==> src/rtl/pipe_div_pkg.sv <==
// pipe_div_pkg: shared definitions for the multi-cycle EXE-stage divider.
//   DIV_WIDTH  : default operand/quotient/remainder width
//   DIV_CNT_W  : default iteration counter width (2**DIV_CNT_W > DIV_WIDTH)
//   DIV_ITER   : iterations per division (one quotient bit per step)
//   div_state_t: controller state encoding
package pipe_div_pkg;

  localparam int unsigned DIV_WIDTH = 32;
  localparam int unsigned DIV_CNT_W = 6;
  localparam int unsigned DIV_ITER  = DIV_WIDTH;

  typedef enum logic [1:0] {
    ST_IDLE = 2'd0,
    ST_BUSY = 2'd1,
    ST_DONE = 2'd2
  } div_state_t;

endpackage

==> src/rtl/pipe_div_negcond.sv <==
// pipe_div_negcond: combinational conditional two's-complement negate.
//   neg : 1 = output the negation of a, 0 = pass a through
//   a   : input value
//   y   : neg ? -a : a
module pipe_div_negcond #(
  parameter int unsigned WIDTH = 32
) (
  input  logic             neg,
  input  logic [WIDTH-1:0] a,
  output logic [WIDTH-1:0] y
);

  always_comb begin
    y = neg ? (~a + WIDTH'(1)) : a;
  end

endmodule

==> src/rtl/pipe_div.sv <==
// pipe_div: radix-2 restoring divider for DIV/DIVU beside the EXE stage.
// Divides operand magnitudes, then fixes signs (quotient negative when the
// operand signs differ, remainder takes the dividend's sign).
//   clk      : rising-edge clock
//   rst      : asynchronous active-low reset
//   start    : request pulse, sampled only when not busy (IDLE or DONE)
//   sign     : 1 = signed (DIV), 0 = unsigned (DIVU); sampled with start
//   dividend : rs operand; sampled with start
//   divisor  : rt operand; sampled with start
//   busy     : division in progress (pipeline stall)
//   done     : one-cycle pulse, q/r valid
//   q        : quotient (to LO), held until the next completion
//   r        : remainder (to HI), held until the next completion
//   counter  : iterations completed (debug/trace)
module pipe_div
  import pipe_div_pkg::*;
#(
  parameter int unsigned WIDTH = DIV_WIDTH,
  parameter int unsigned CNT_W = DIV_CNT_W
) (
  input  logic             clk,
  input  logic             rst,
  input  logic             start,
  input  logic             sign,
  input  logic [WIDTH-1:0] dividend,
  input  logic [WIDTH-1:0] divisor,
  output logic             busy,
  output logic             done,
  output logic [WIDTH-1:0] q,
  output logic [WIDTH-1:0] r,
  output logic [CNT_W-1:0] counter
);

  div_state_t       state;
  logic             sa;
  logic             sb;
  logic [WIDTH-1:0] rem;
  logic [WIDTH-1:0] quo;
  logic [WIDTH-1:0] dvs;

  logic [WIDTH-1:0] dd_mag;
  logic [WIDTH-1:0] dv_mag;
  logic [WIDTH-1:0] q_fix;
  logic [WIDTH-1:0] r_fix;

  logic [WIDTH:0]   shifted;
  logic [WIDTH:0]   trial;
  logic             fits;
  logic [WIDTH-1:0] step_rem;
  logic [WIDTH-1:0] step_quo;
  logic             last_step;

  // Operand magnitudes straight from the inputs so they can be latched on
  // the accepting edge.
  pipe_div_negcond #(.WIDTH(WIDTH)) u_neg_dividend (
    .neg (sign & dividend[WIDTH-1]),
    .a   (dividend),
    .y   (dd_mag)
  );

  pipe_div_negcond #(.WIDTH(WIDTH)) u_neg_divisor (
    .neg (sign & divisor[WIDTH-1]),
    .a   (divisor),
    .y   (dv_mag)
  );

  // One restoring step. The remainder is widened by one bit because a
  // shifted partial remainder can exceed WIDTH bits before the subtract.
  always_comb begin
    shifted  = {rem, quo[WIDTH-1]};
    trial    = shifted - {1'b0, dvs};
    fits     = ~trial[WIDTH];
    step_rem = fits ? trial[WIDTH-1:0] : shifted[WIDTH-1:0];
    step_quo = {quo[WIDTH-2:0], fits};
  end

  // Sign fix applied to the final step's result so q/r register on the
  // same edge that raises done.
  pipe_div_negcond #(.WIDTH(WIDTH)) u_neg_quo (
    .neg (sa ^ sb),
    .a   (step_quo),
    .y   (q_fix)
  );

  pipe_div_negcond #(.WIDTH(WIDTH)) u_neg_rem (
    .neg (sa),
    .a   (step_rem),
    .y   (r_fix)
  );

  assign last_step = (counter == CNT_W'(WIDTH - 1));

  always_ff @(posedge clk or negedge rst) begin
    if (!rst) begin
      state   <= ST_IDLE;
      busy    <= 1'b0;
      done    <= 1'b0;
      q       <= '0;
      r       <= '0;
      counter <= '0;
      sa      <= 1'b0;
      sb      <= 1'b0;
      rem     <= '0;
      quo     <= '0;
      dvs     <= '0;
    end else begin
      done <= 1'b0;
      case (state)
        ST_IDLE, ST_DONE: begin
          if (start) begin
            state   <= ST_BUSY;
            busy    <= 1'b1;
            counter <= '0;
            sa      <= sign & dividend[WIDTH-1];
            sb      <= sign & divisor[WIDTH-1];
            quo     <= dd_mag;
            dvs     <= dv_mag;
            rem     <= '0;
          end else begin
            state <= ST_IDLE;
          end
        end
        ST_BUSY: begin
          rem     <= step_rem;
          quo     <= step_quo;
          counter <= counter + CNT_W'(1);
          if (last_step) begin
            state <= ST_DONE;
            busy  <= 1'b0;
            done  <= 1'b1;
            q     <= q_fix;
            r     <= r_fix;
          end
        end
        default: begin
          state <= ST_IDLE;
          busy  <= 1'b0;
        end
      endcase
    end
  end

endmodule

==> config.mk <==
export PLATFORM = ihp-sg13g2
export DESIGN_NAME = pipe_div
export DESIGN_NICKNAME = d
export VERILOG_FILES = /design/src/rtl/pipe_div_pkg.sv /design/src/rtl/pipe_div_negcond.sv /design/src/rtl/pipe_div.sv
export SDC_FILE = /design/constraint.sdc
export NUM_CORES = 1
export LEC_CHECK = 0
export BUFFER_PORTS_ARGS = -buffer_cell sg13g2_buf_2
export CAP_MARGIN = 25
export CORE_ASPECT_RATIO = 0.8
export CORE_MARGIN = 20
export CORE_UTILIZATION = 48
export CTS_CLUSTER_SIZE = 8
export DETAILED_ROUTE_END_ITERATION = 8
export GPL_TIMING_DRIVEN = 0
export PLACE_DENSITY_LB_ADDON = 0.05
export SLEW_MARGIN = 25
export SYNTH_ARGS = -nofsm -noshare
export SYNTH_HDL_FRONTEND = slang
export SYNTH_HIERARCHICAL = 1
export SYNTH_SLANG_ARGS = --single-unit
==> constraint.sdc <==
create_clock -name clk -period 4.1 [get_ports clk]
set_clock_uncertainty 0.1 [all_clocks]
set_input_delay 0.205 -clock clk [delete_from_list [all_inputs] [get_ports clk]]
set_output_delay 0.205 -clock clk [all_outputs]
set_load 0.05 [all_outputs]
==> metrics.txt, run 1 <==
status=finished with violations; failing checks=max-fanout violations; Max-slew headroom=79.65%; DIE AREA=0.06498 mm2; # diodes=0; dpl hpwl=42590 um; Synth Cell Area=0.02213 mm2; total negative slack=0 ns; synthesis-to-finish area growth=17.95%; max incr delay on CP=0.29 ns; Die Y=232.0 um; final wirelength=52370 um; Synth Register Bits=172; Startpoint Class=register; gr usage total=10.44%; Metal2 wire length=23890 um; share of layout cells above drive strength 1=14.05%; Die X=280.0 um; Seq/Total Area, Yosys=38.08%; vias=10901; layout net count=1830; max-fanout violation count=1; hold crit path type=in -> reg; clock root cell=buf_8; CP delay by family, top=compound AO/OA/AOI/OAI gates; post-DR vias/cell=6.152; R2R Setup Slk=0.25 ns; antenna violations before repair=0; I/O Buffers=139; worst r2r src=dvs[11]; final worst-path cycle share=93.92%; worst path arrival time=4.01 ns; Worst-path clk slew=0.03 ns; CP bufs+invs=6; global-route wire length before repair=78770 um; vias in the first global route=11347; clk sink count=172; Worst path slowest cell=or4_1; Post-DRT Antenna Nets=0; Critical Path RT=4.26 ns; min cycle time layout=3.851 ns; largest net degree at the start of global routing=17; gpl congestion=0.5061; Fillers=2507; worst skew pair latency=0.38 ns; maxcap violations=0; fmax=259.7 MHz; HP Start=divisor[28]; max-slew violation count=0; Max FO, Critical Path=8; drt initial violations=469; per-cell routed wire length=29.56 um; FP Rows=50; Initial Util=48.88%; grt ovf=0; CTS tree=built; Top Ports=140; TritonCTS Buffers=49; Metal3 WL post-DR=27340 um; drt first pass iters=4; CP Capture Type=register; Tightest Pin Transition=0.5102 ns; Hold Fails Final Rpt=0; CP startpoint=dvs[11]; area post-placement=0.02403 mm2; final setup vio count=0; Post-Syn Nets=1516; Clock Path Buffers=3; unrepaired setup endpoints after global routing=no; Tap Count=0; Core ar.=0.04527 mm2; Mapped Cells=1448; syn_area_per_cell=15.28 um2; worst setup path class=reg -> reg; design area=0.02610 mm2; post-synthesis cell type count=38; Syn. warnings=7; WL Metal4=1119 um; CTS H-tree lvls=5; DRC errors left=0
-- stage by stage --
step           hold slack [ns]  setup slack (ns)  util [%]  std cells
6_report               0.02009            0.2492     57.65       1772
5_1_grt               0.008441          0.004638     57.65       1772
4_1_cts            0.000004413           0.01683     57.29       1756
3_5_place_dp            0.2082           -0.3941     53.09       1676
3_3_place_gp            0.1973           0.08033     51.66       1587
2_1_floorplan           0.1772            0.9447         -       1448
-- cell usage after synthesis, drive strengths merged --
| cell type | count | area share [%] |
|---|---|---|
| nor3 | 26 | 1.2 |
| o21ai | 160 | 6.6 |
| dfrbpq | 172 | 38 |
| a221oi | 12 | 0.79 |
| and4 | 1 | 0.066 |
| and2 | 51 | 2.1 |
| xor2 | 22 | 1.4 |
| or2 | 41 | 1.7 |
| and3 | 3 | 0.17 |
| a21o | 14 | 0.81 |
| or3 | 25 | 1.5 |
| buf | 103 | 4.5 |
| nand4 | 13 | 0.64 |
| nor2 | 61 | 2.0 |
| or4 | 32 | 2.1 |
| a21oi | 74 | 3.1 |
| nor2b | 42 | 1.8 |
| nand3b | 11 | 0.63 |
| mux2 | 97 | 8.0 |
| nand3 | 42 | 1.7 |
| nor4 | 17 | 1.2 |
| nand2b | 48 | 2.0 |
| a22oi | 27 | 1.3 |
| nand2 | 163 | 5.3 |
| xnor2 | 160 | 10 |
| inv | 31 | 0.76 |
-- worst register-to-register path, delay by kind of cell (launching register included) --
kind,cells,stage delay (ns)
and+or+nand+nor,8,1.08
AOI/OAI and AO/OA,7,1.12
muxes,1,0.11
DFF,1,0.17
buffers and inverters,6,0.74
xor gates and xnor gates,3,0.44
-- path summary, 6_finish.rpt --
kind / endpoint / cells after the start
max in group asynchronous: dvs[2] / 5
setup reg to reg: r[30] / 25
hold / removal: dvs[28] / 3
min in group asynchronous: state[1] / 2
hold reg to reg: r[17] / 1
setup / recovery: r[30] / 25
-- area by class of cell --
| cell class | instances | area, um2 | area share [%] |
|---|---|---|---|
| Timing Repair Buffer | 263 | 2368 | 9.073 |
| Inverter | 31 | 168.7 | 0.6466 |
| Multi-Input combinational cell | 1142 | 12570 | 48.17 |
| Clock inverter | 12 | 65.32 | 0.2503 |
| Clock buffer | 49 | 1504 | 5.763 |
| Sequential cell | 172 | 8428 | 32.29 |
| Buffer | 103 | 992.5 | 3.803 |
-- metal layers --
metal   vias to the layer above  global-route usage (%)  share of wire, %
Metal5                        -                       0             0.052
Metal3                      178                   20.12                52
Metal2                     4994                   21.48                46
Metal1                     5724                       -                 -
Metal4                        5                  0.1895               2.1
-- state kept, by name, indices dropped and copies added, names as in the netlist --
signal	cells
counter	6
dvs	32
r	32
quo	32
q	32
busy	1
sa	1
rem	32
done	1
state	2
sb	1
-- kinds of logic (layout without fill, tap and decap cells) --
| group | after synthesis | after routing | synth area share, % |
|---|---|---|---|
| flops | 172 | 172 | 38.08 |
| xor+xnor | 182 | 182 | 11.94 |
| simple gates | 576 | 576 | 24.21 |
| buf+inv | 134 | 458 | 5.248 |
| compound gates | 287 | 287 | 12.57 |
| mux | 97 | 97 | 7.954 |
-- layout by cell type (no fill, tap or decap), drive strengths merged --
| cell type | n |
|---|---|
| nor4 | 17 |
| a22oi | 27 |
| nand3b | 11 |
| or4 | 32 |
| nor2 | 61 |
| a21oi | 74 |
| xnor2 | 160 |
| nand2b | 48 |
| inv | 43 |
| mux2 | 97 |
| and3 | 3 |
| buf | 398 |
| xor2 | 22 |
| o21ai | 160 |
| nand4 | 13 |
| and2 | 51 |
| a221oi | 12 |
| nand2 | 163 |
| or2 | 41 |
| and4 | 1 |
| dfrbpq | 172 |
| a21o | 14 |
| or3 | 25 |
| dlygate4sd3 | 17 |
| nor3 | 26 |
| nor2b | 42 |
| nand3 | 42 |
-- repair_timing --
action,in CTS,in global routing
setup buffers,2,16
pin swaps,2,12
hold endpoints to repair,17,0
hold buffers,17,0
gates resized for setup,5,9
endpoints found under the setup margin,39,45
Power of run 1 is not shown: default switching activity piles up to over one toggle a cycle in this logic, so the estimate is an artifact.
==> run 2: changes to the inputs <==
--- a/config.mk
+++ b/config.mk
@@ -12,7 +12,7 @@
 export CORE_UTILIZATION = 48
 export CTS_CLUSTER_SIZE = 8
 export DETAILED_ROUTE_END_ITERATION = 8
-export GPL_TIMING_DRIVEN = 0
+export GPL_TIMING_DRIVEN = 1
 export PLACE_DENSITY_LB_ADDON = 0.05
 export SLEW_MARGIN = 25
 export SYNTH_ARGS = -nofsm -noshare
==> run 2 against run 1 <==
Effect of this change: the flow still finishes with violations (max-fanout violations); final area down 3.0%; non-clock buffer count down 79; first-iteration DRC count down 19%; die area unchanged; global-route usage down 0.98 points; fmax up 4.2%; critical path depth down 3; final cell count down 4.5%; worst hold slack worse by 0.0060 ns.
==> metrics.txt, run 2 (synthesized netlist as in run 1, its figures left out) <==
Max FO, Critical Path=6; Worst path slowest cell=or4_1; drt first pass iters=4; status=finished with violations; Tap Count=0; hold crit path type=in -> reg; design area=0.02531 mm2; final setup vio count=0; CP delay by family, top=simple AND/OR/NAND/NOR gates; synthesis-to-finish area growth=14.40%; FP Rows=50; I/O Buffers=139; min cycle time layout=3.695 ns; HP Start=divisor[24]; Metal2 wire length=20570 um; max-slew violation count=0; Post-DRT Antenna Nets=0; CP bufs+invs=3; worst hold stages=3; Top Ports=140; max incr delay on CP=0.30 ns; antenna violations before repair=0; Crit path top cell by count=nand4_1; clock root cell=buf_8; Layout Utilization=55.92%; Initial Util=48.88%; CP Capture Type=register; Worst-path clk slew=0.03 ns; CP startpoint=rem[0]; WL Metal4=569 um; worst skew pair latency=0.38 ns; worst r2r src=rem[0]; R2R Setup Slk=0.41 ns; Fillers=2530; final wirelength=47270 um; worst hold endpoint=dvs[24]; Critical Path RT=4.27 ns; Startpoint Class=register; max-fanout violation count=1; grt ovf=0; DIE AREA=0.06498 mm2; CTS tree=built; fmax=270.6 MHz; worst reg-to-reg path cell count=22; Clock Path Buffers=3; maxcap violations=0; Core ar.=0.04527 mm2; TritonCTS Buffers=49; global-route wire length before repair=72810 um; total negative slack=0 ns; Die X=280.0 um; layout net count=1751; gr usage total=9.461%; commonest non-fill, non-tap cell in the layout=dfrbpq_1; critical-path cell list=nor2b_2, a21oi_2, a21o_1, a221oi_1, a21o_2, nand4_1, nand4_1, nand4_1, nand4_1, nand3_1, xor2_1, buf_2, buf_2, buf_2, nor2_1, xor2_1, or4_1, nor4_1, nand2b_1, o21ai_1, xnor2_1, mux2_1; vias in the first global route=11106; # diodes=0; worst setup path class=reg -> reg; post-DR vias/cell=6.218; commonest non-fill, non-tap cells in the layout=172 x dfrbpq_1, 163 x nand2_1, 160 x o21ai_1, 160 x xnor2_1, 143 x buf_2; share of layout cells above drive strength 1=13.35%; Tightest Pin Transition=0.4971 ns; worst path arrival time=3.86 ns; vias=10527; Max-slew headroom=80.17%; gpl congestion=0.5101; CTS H-tree lvls=5; DRC errors left=0; failing checks=max-fanout violations; area post-placement=0.02330 mm2; dpl hpwl=37790 um; per-cell routed wire length=27.92 um; clk sink count=172; Die Y=232.0 um; largest net degree at the start of global routing=17; FF-to-FF End=r[15]; Hold Fails Final Rpt=0; final worst-path cycle share=90.12%; drt initial violations=380; Metal3 WL post-DR=26130 um
==> run 2: worst max-delay path by stage <==
stage	end	slack, ns	depth (start not counted)
global route	r[15]	-0.006	21
finish	r[15]	0.41	22
global placement	q[23]	0.18	18
detailed placement	q[23]	0.17	19
CTS	q[22]	0.14	19
floorplan	r[28]	0.94	23
==> run 2: what timing repair did <==
item / in CTS / in global routing
hold buffers: 22 / 1
setup buffers: 0 / 5
gates resized for setup: 0 / 1
endpoints found under the hold margin: 23 / 1
setup endpoints to repair: 0 / 34
==> run 2: layout make-up <==
| cell class | instances | area [um2] | area share (%) |
|---|---|---|---|
| multi-input cells | 1142 | 12550 | 49.58 |
| clock inverters | 12 | 65.32 | 0.2580 |
| flip-flops and latches | 172 | 8426 | 33.29 |
| repair buffers | 287 | 2598 | 10.26 |
| clock buffers | 49 | 1504 | 5.942 |
| inverters | 31 | 168.7 | 0.6666 |
==> run 2: routing by layer <==
metal	vias up	part of all wire, %	GRT usage [%]
Metal5	-	0.0063	0
Metal4	2	1.2	0
Metal3	116	55	19.31
Metal2	4845	44	18.30
Metal1	5564	-	-
==> run 2: tightest hold or removal path, cell delays in order <==
cell	delay [ns]
buf_2	0.08
xnor2_1	0.07
mux2_1	0.11
==> run 2: through the flow <==
stage | worst slack [ns] | cells | hold WS [ns]
after CTS | 0.1440 | 1687 | 0.0005036
after detailed placement | 0.1726 | 1604 | 0.2066
after global placement | 0.1779 | 1604 | 0.2010
final | 0.4051 | 1693 | 0.01409
after global routing | -0.005945 | 1693 | 0.002324
after floorplan | 0.9447 | 1448 | 0.1772
Power of run 2 is left out for the same reason.
==> run 3: changes to the inputs <==
--- a/config.mk
+++ b/config.mk
@@ -8,7 +8,6 @@
 export BUFFER_PORTS_ARGS = -buffer_cell sg13g2_buf_2
 export CAP_MARGIN = 25
 export CORE_ASPECT_RATIO = 0.8
-export CORE_MARGIN = 20
 export CORE_UTILIZATION = 48
 export CTS_CLUSTER_SIZE = 8
 export DETAILED_ROUTE_END_ITERATION = 8
==> constraint.sdc (replaced) <==
create_clock -name clk -period 4.6 [get_ports clk]
set_clock_uncertainty 0.1 [all_clocks]
set_input_delay 0.23 -clock clk [delete_from_list [all_inputs] [get_ports clk]]
set_output_delay 0.23 -clock clk [all_outputs]
set_load 0.05 [all_outputs]
==> run 3 against run 2 <==
Effect of this change: the run still ends with max-fanout violations unresolved; final cell count decreased by 1.5%; via count shrank 2.2%; routed wire length is 2.9% lower; non-clock buffer count is 26 lower; critical path depth down 1; utilization down 0.83 points; final area is 1.5% lower; first-iteration DRC count is 14% higher; sequential cell count unchanged; critical endpoint is now r[30].
==> metrics.txt, run 3 (synthesized netlist as in run 1, its figures left out) <==
status=finished with violations; failing checks=max-fanout violations; global route hottest layer=Metal2; layout net count=1725; synthesis-to-finish area growth=12.69%; Worst-path clk slew=0.03 ns; hold crit path type=in -> reg; Core ar.=0.04527 mm2; Worst path slowest cell=a221oi_1; Hold Fails Final Rpt=0; gpl congestion=0.5126; Clock Path Buffers=3; Die X=275.0 um; CTS tree=built; Max FO, Critical Path=8; Tightest Pin Transition=0.6330 ns; drt initial violations=435; grt ovf=0; I/O Buffers=139; final wirelength=45890 um; Metal4 usage=0%; drt first pass iters=6; commonest non-fill, non-tap cell in the layout=dfrbpq_1; max incr delay on CP=0.40 ns; commonest non-fill, non-tap cells in the layout=172 x dfrbpq_1, 163 x nand2_1, 160 x o21ai_1, 160 x xnor2_1, 140 x buf_2; Placed Cells=1598; dpl hpwl=36720 um; critical-path cell list=nand2b_1, a21oi_2, a21o_1, a221oi_1, a21o_2, nand4_1, nand4_1, nand4_1, nand4_1, nand3_1, xor2_1, buf_2, buf_1, nor2_1, xor2_1, or3_1, nor4_2, nand4_1, o21ai_1, xnor2_1, mux2_1; CTS H-tree lvls=5; Tap Count=0; fmax=238.0 MHz; Die Y=227.0 um; Top Ports=140; Place WS=0.4204 ns; Crit path top cell by count=nand4_1; CP Capture Type=register; FP Rows=50; GRT Metal2 Usage=19.54%; DRC errors left=0; final worst-path cycle share=91.36%; share of layout cells above drive strength 1=13.14%; clock root cell=buf_8; min cycle time layout=4.202 ns; global-route wire length before repair=72220 um; max-fanout violation count=1; Initial Util=48.88%; unrepaired setup endpoints after global routing=no; Critical Path RT=4.75 ns; antenna violations before repair=0; Layout Utilization=55.08%; worst skew pair latency=0.38 ns; total negative slack=0 ns; Metal3 global-route usage=19.21%; vias=10296; setup ws final=0.3976 ns; per-cell routed wire length=27.53 um; final setup vio count=0; post-DR vias/cell=6.176; fin cells=1667; TritonCTS Buffers=49; vias in the first global route=10962; post-CTS setup buffer count=0; Post-DRT Antenna Nets=0; Startpoint Class=register; gr usage total=9.720%; Max-slew headroom=74.75%; max-slew violation count=0; maxcap violations=0; DIE AREA=0.06244 mm2; worst path arrival time=4.36 ns; clk sink count=172; # diodes=0; largest net degree at the start of global routing=17; worst setup path class=reg -> reg
-- run 3: cell count changes in the layout (fill, tap and decap cells not counted) --
cell	before	now
buf_1	117	113
buf_8	35	33
buf_4	2	0
dlygate4sd3_1	23	8
buf_2	143	140
-- run 3: cell type report --
type / count / area (um2)
multi-input cells: 1142 / 12550
clock inverters: 12 / 65.32
flip-flops and latches: 172 / 8426
clock buffers: 49 / 1504
fillers: 2582 / 20330
repair buffers: 261 / 2221
inverters: 31 / 168.7
-- run 3: critical path, delay by kind of cell (launching register included) --
family / cells / cell delay (ns)
multiplexers: 1 / 0.11
AO/OA/AOI/OAI: 5 / 1.02
XOR/XNOR: 3 / 0.57
flip-flops: 1 / 0.24
AND/OR/NAND/NOR: 10 / 1.71
buffers and inverters: 2 / 0.36
-- run 3: metal layers --
layer | vias up | wire (um) | part of all wire, %
Metal1 | 5508 | - | -
Metal3 | 113 | 25290 | 55
Metal5 | - | 23 | 0.050
Metal4 | 6 | 387 | 0.84
Metal2 | 4669 | 20190 | 44
-- run 3: per-stage QoR --
stage	instance area, um2	hold WS [ns]
after floorplan	22130	0.1772
after global placement	23220	0.1993
after detailed placement	23220	0.1973
after CTS	24910	0.0005179
after global routing	24940	0.004055
final	24940	0.01757
-- run 3: worst paths after layout --
kind,startpoint,to,slack [ns],depth (start not counted)
max,rem[0],r[30],0.40,21
min,divisor[6],dvs[6],0.02,4
max reg2reg,rem[0],r[30],0.40,21
min reg2reg,quo[30],quo[31],0.21,2
max in group asynchronous,rst,q[1],3.10,6
min in group asynchronous,rst,dvs[12],0.03,1
-- run 3: repair_timing --
item / 4_1_cts / 5_1_grt
hold buffers: 7 / 1
gates resized for setup: 0 / 1
endpoints found under the hold margin: 7 / 1
setup endpoints to repair: 0 / 4
Power of run 3 is left out for the same reason.
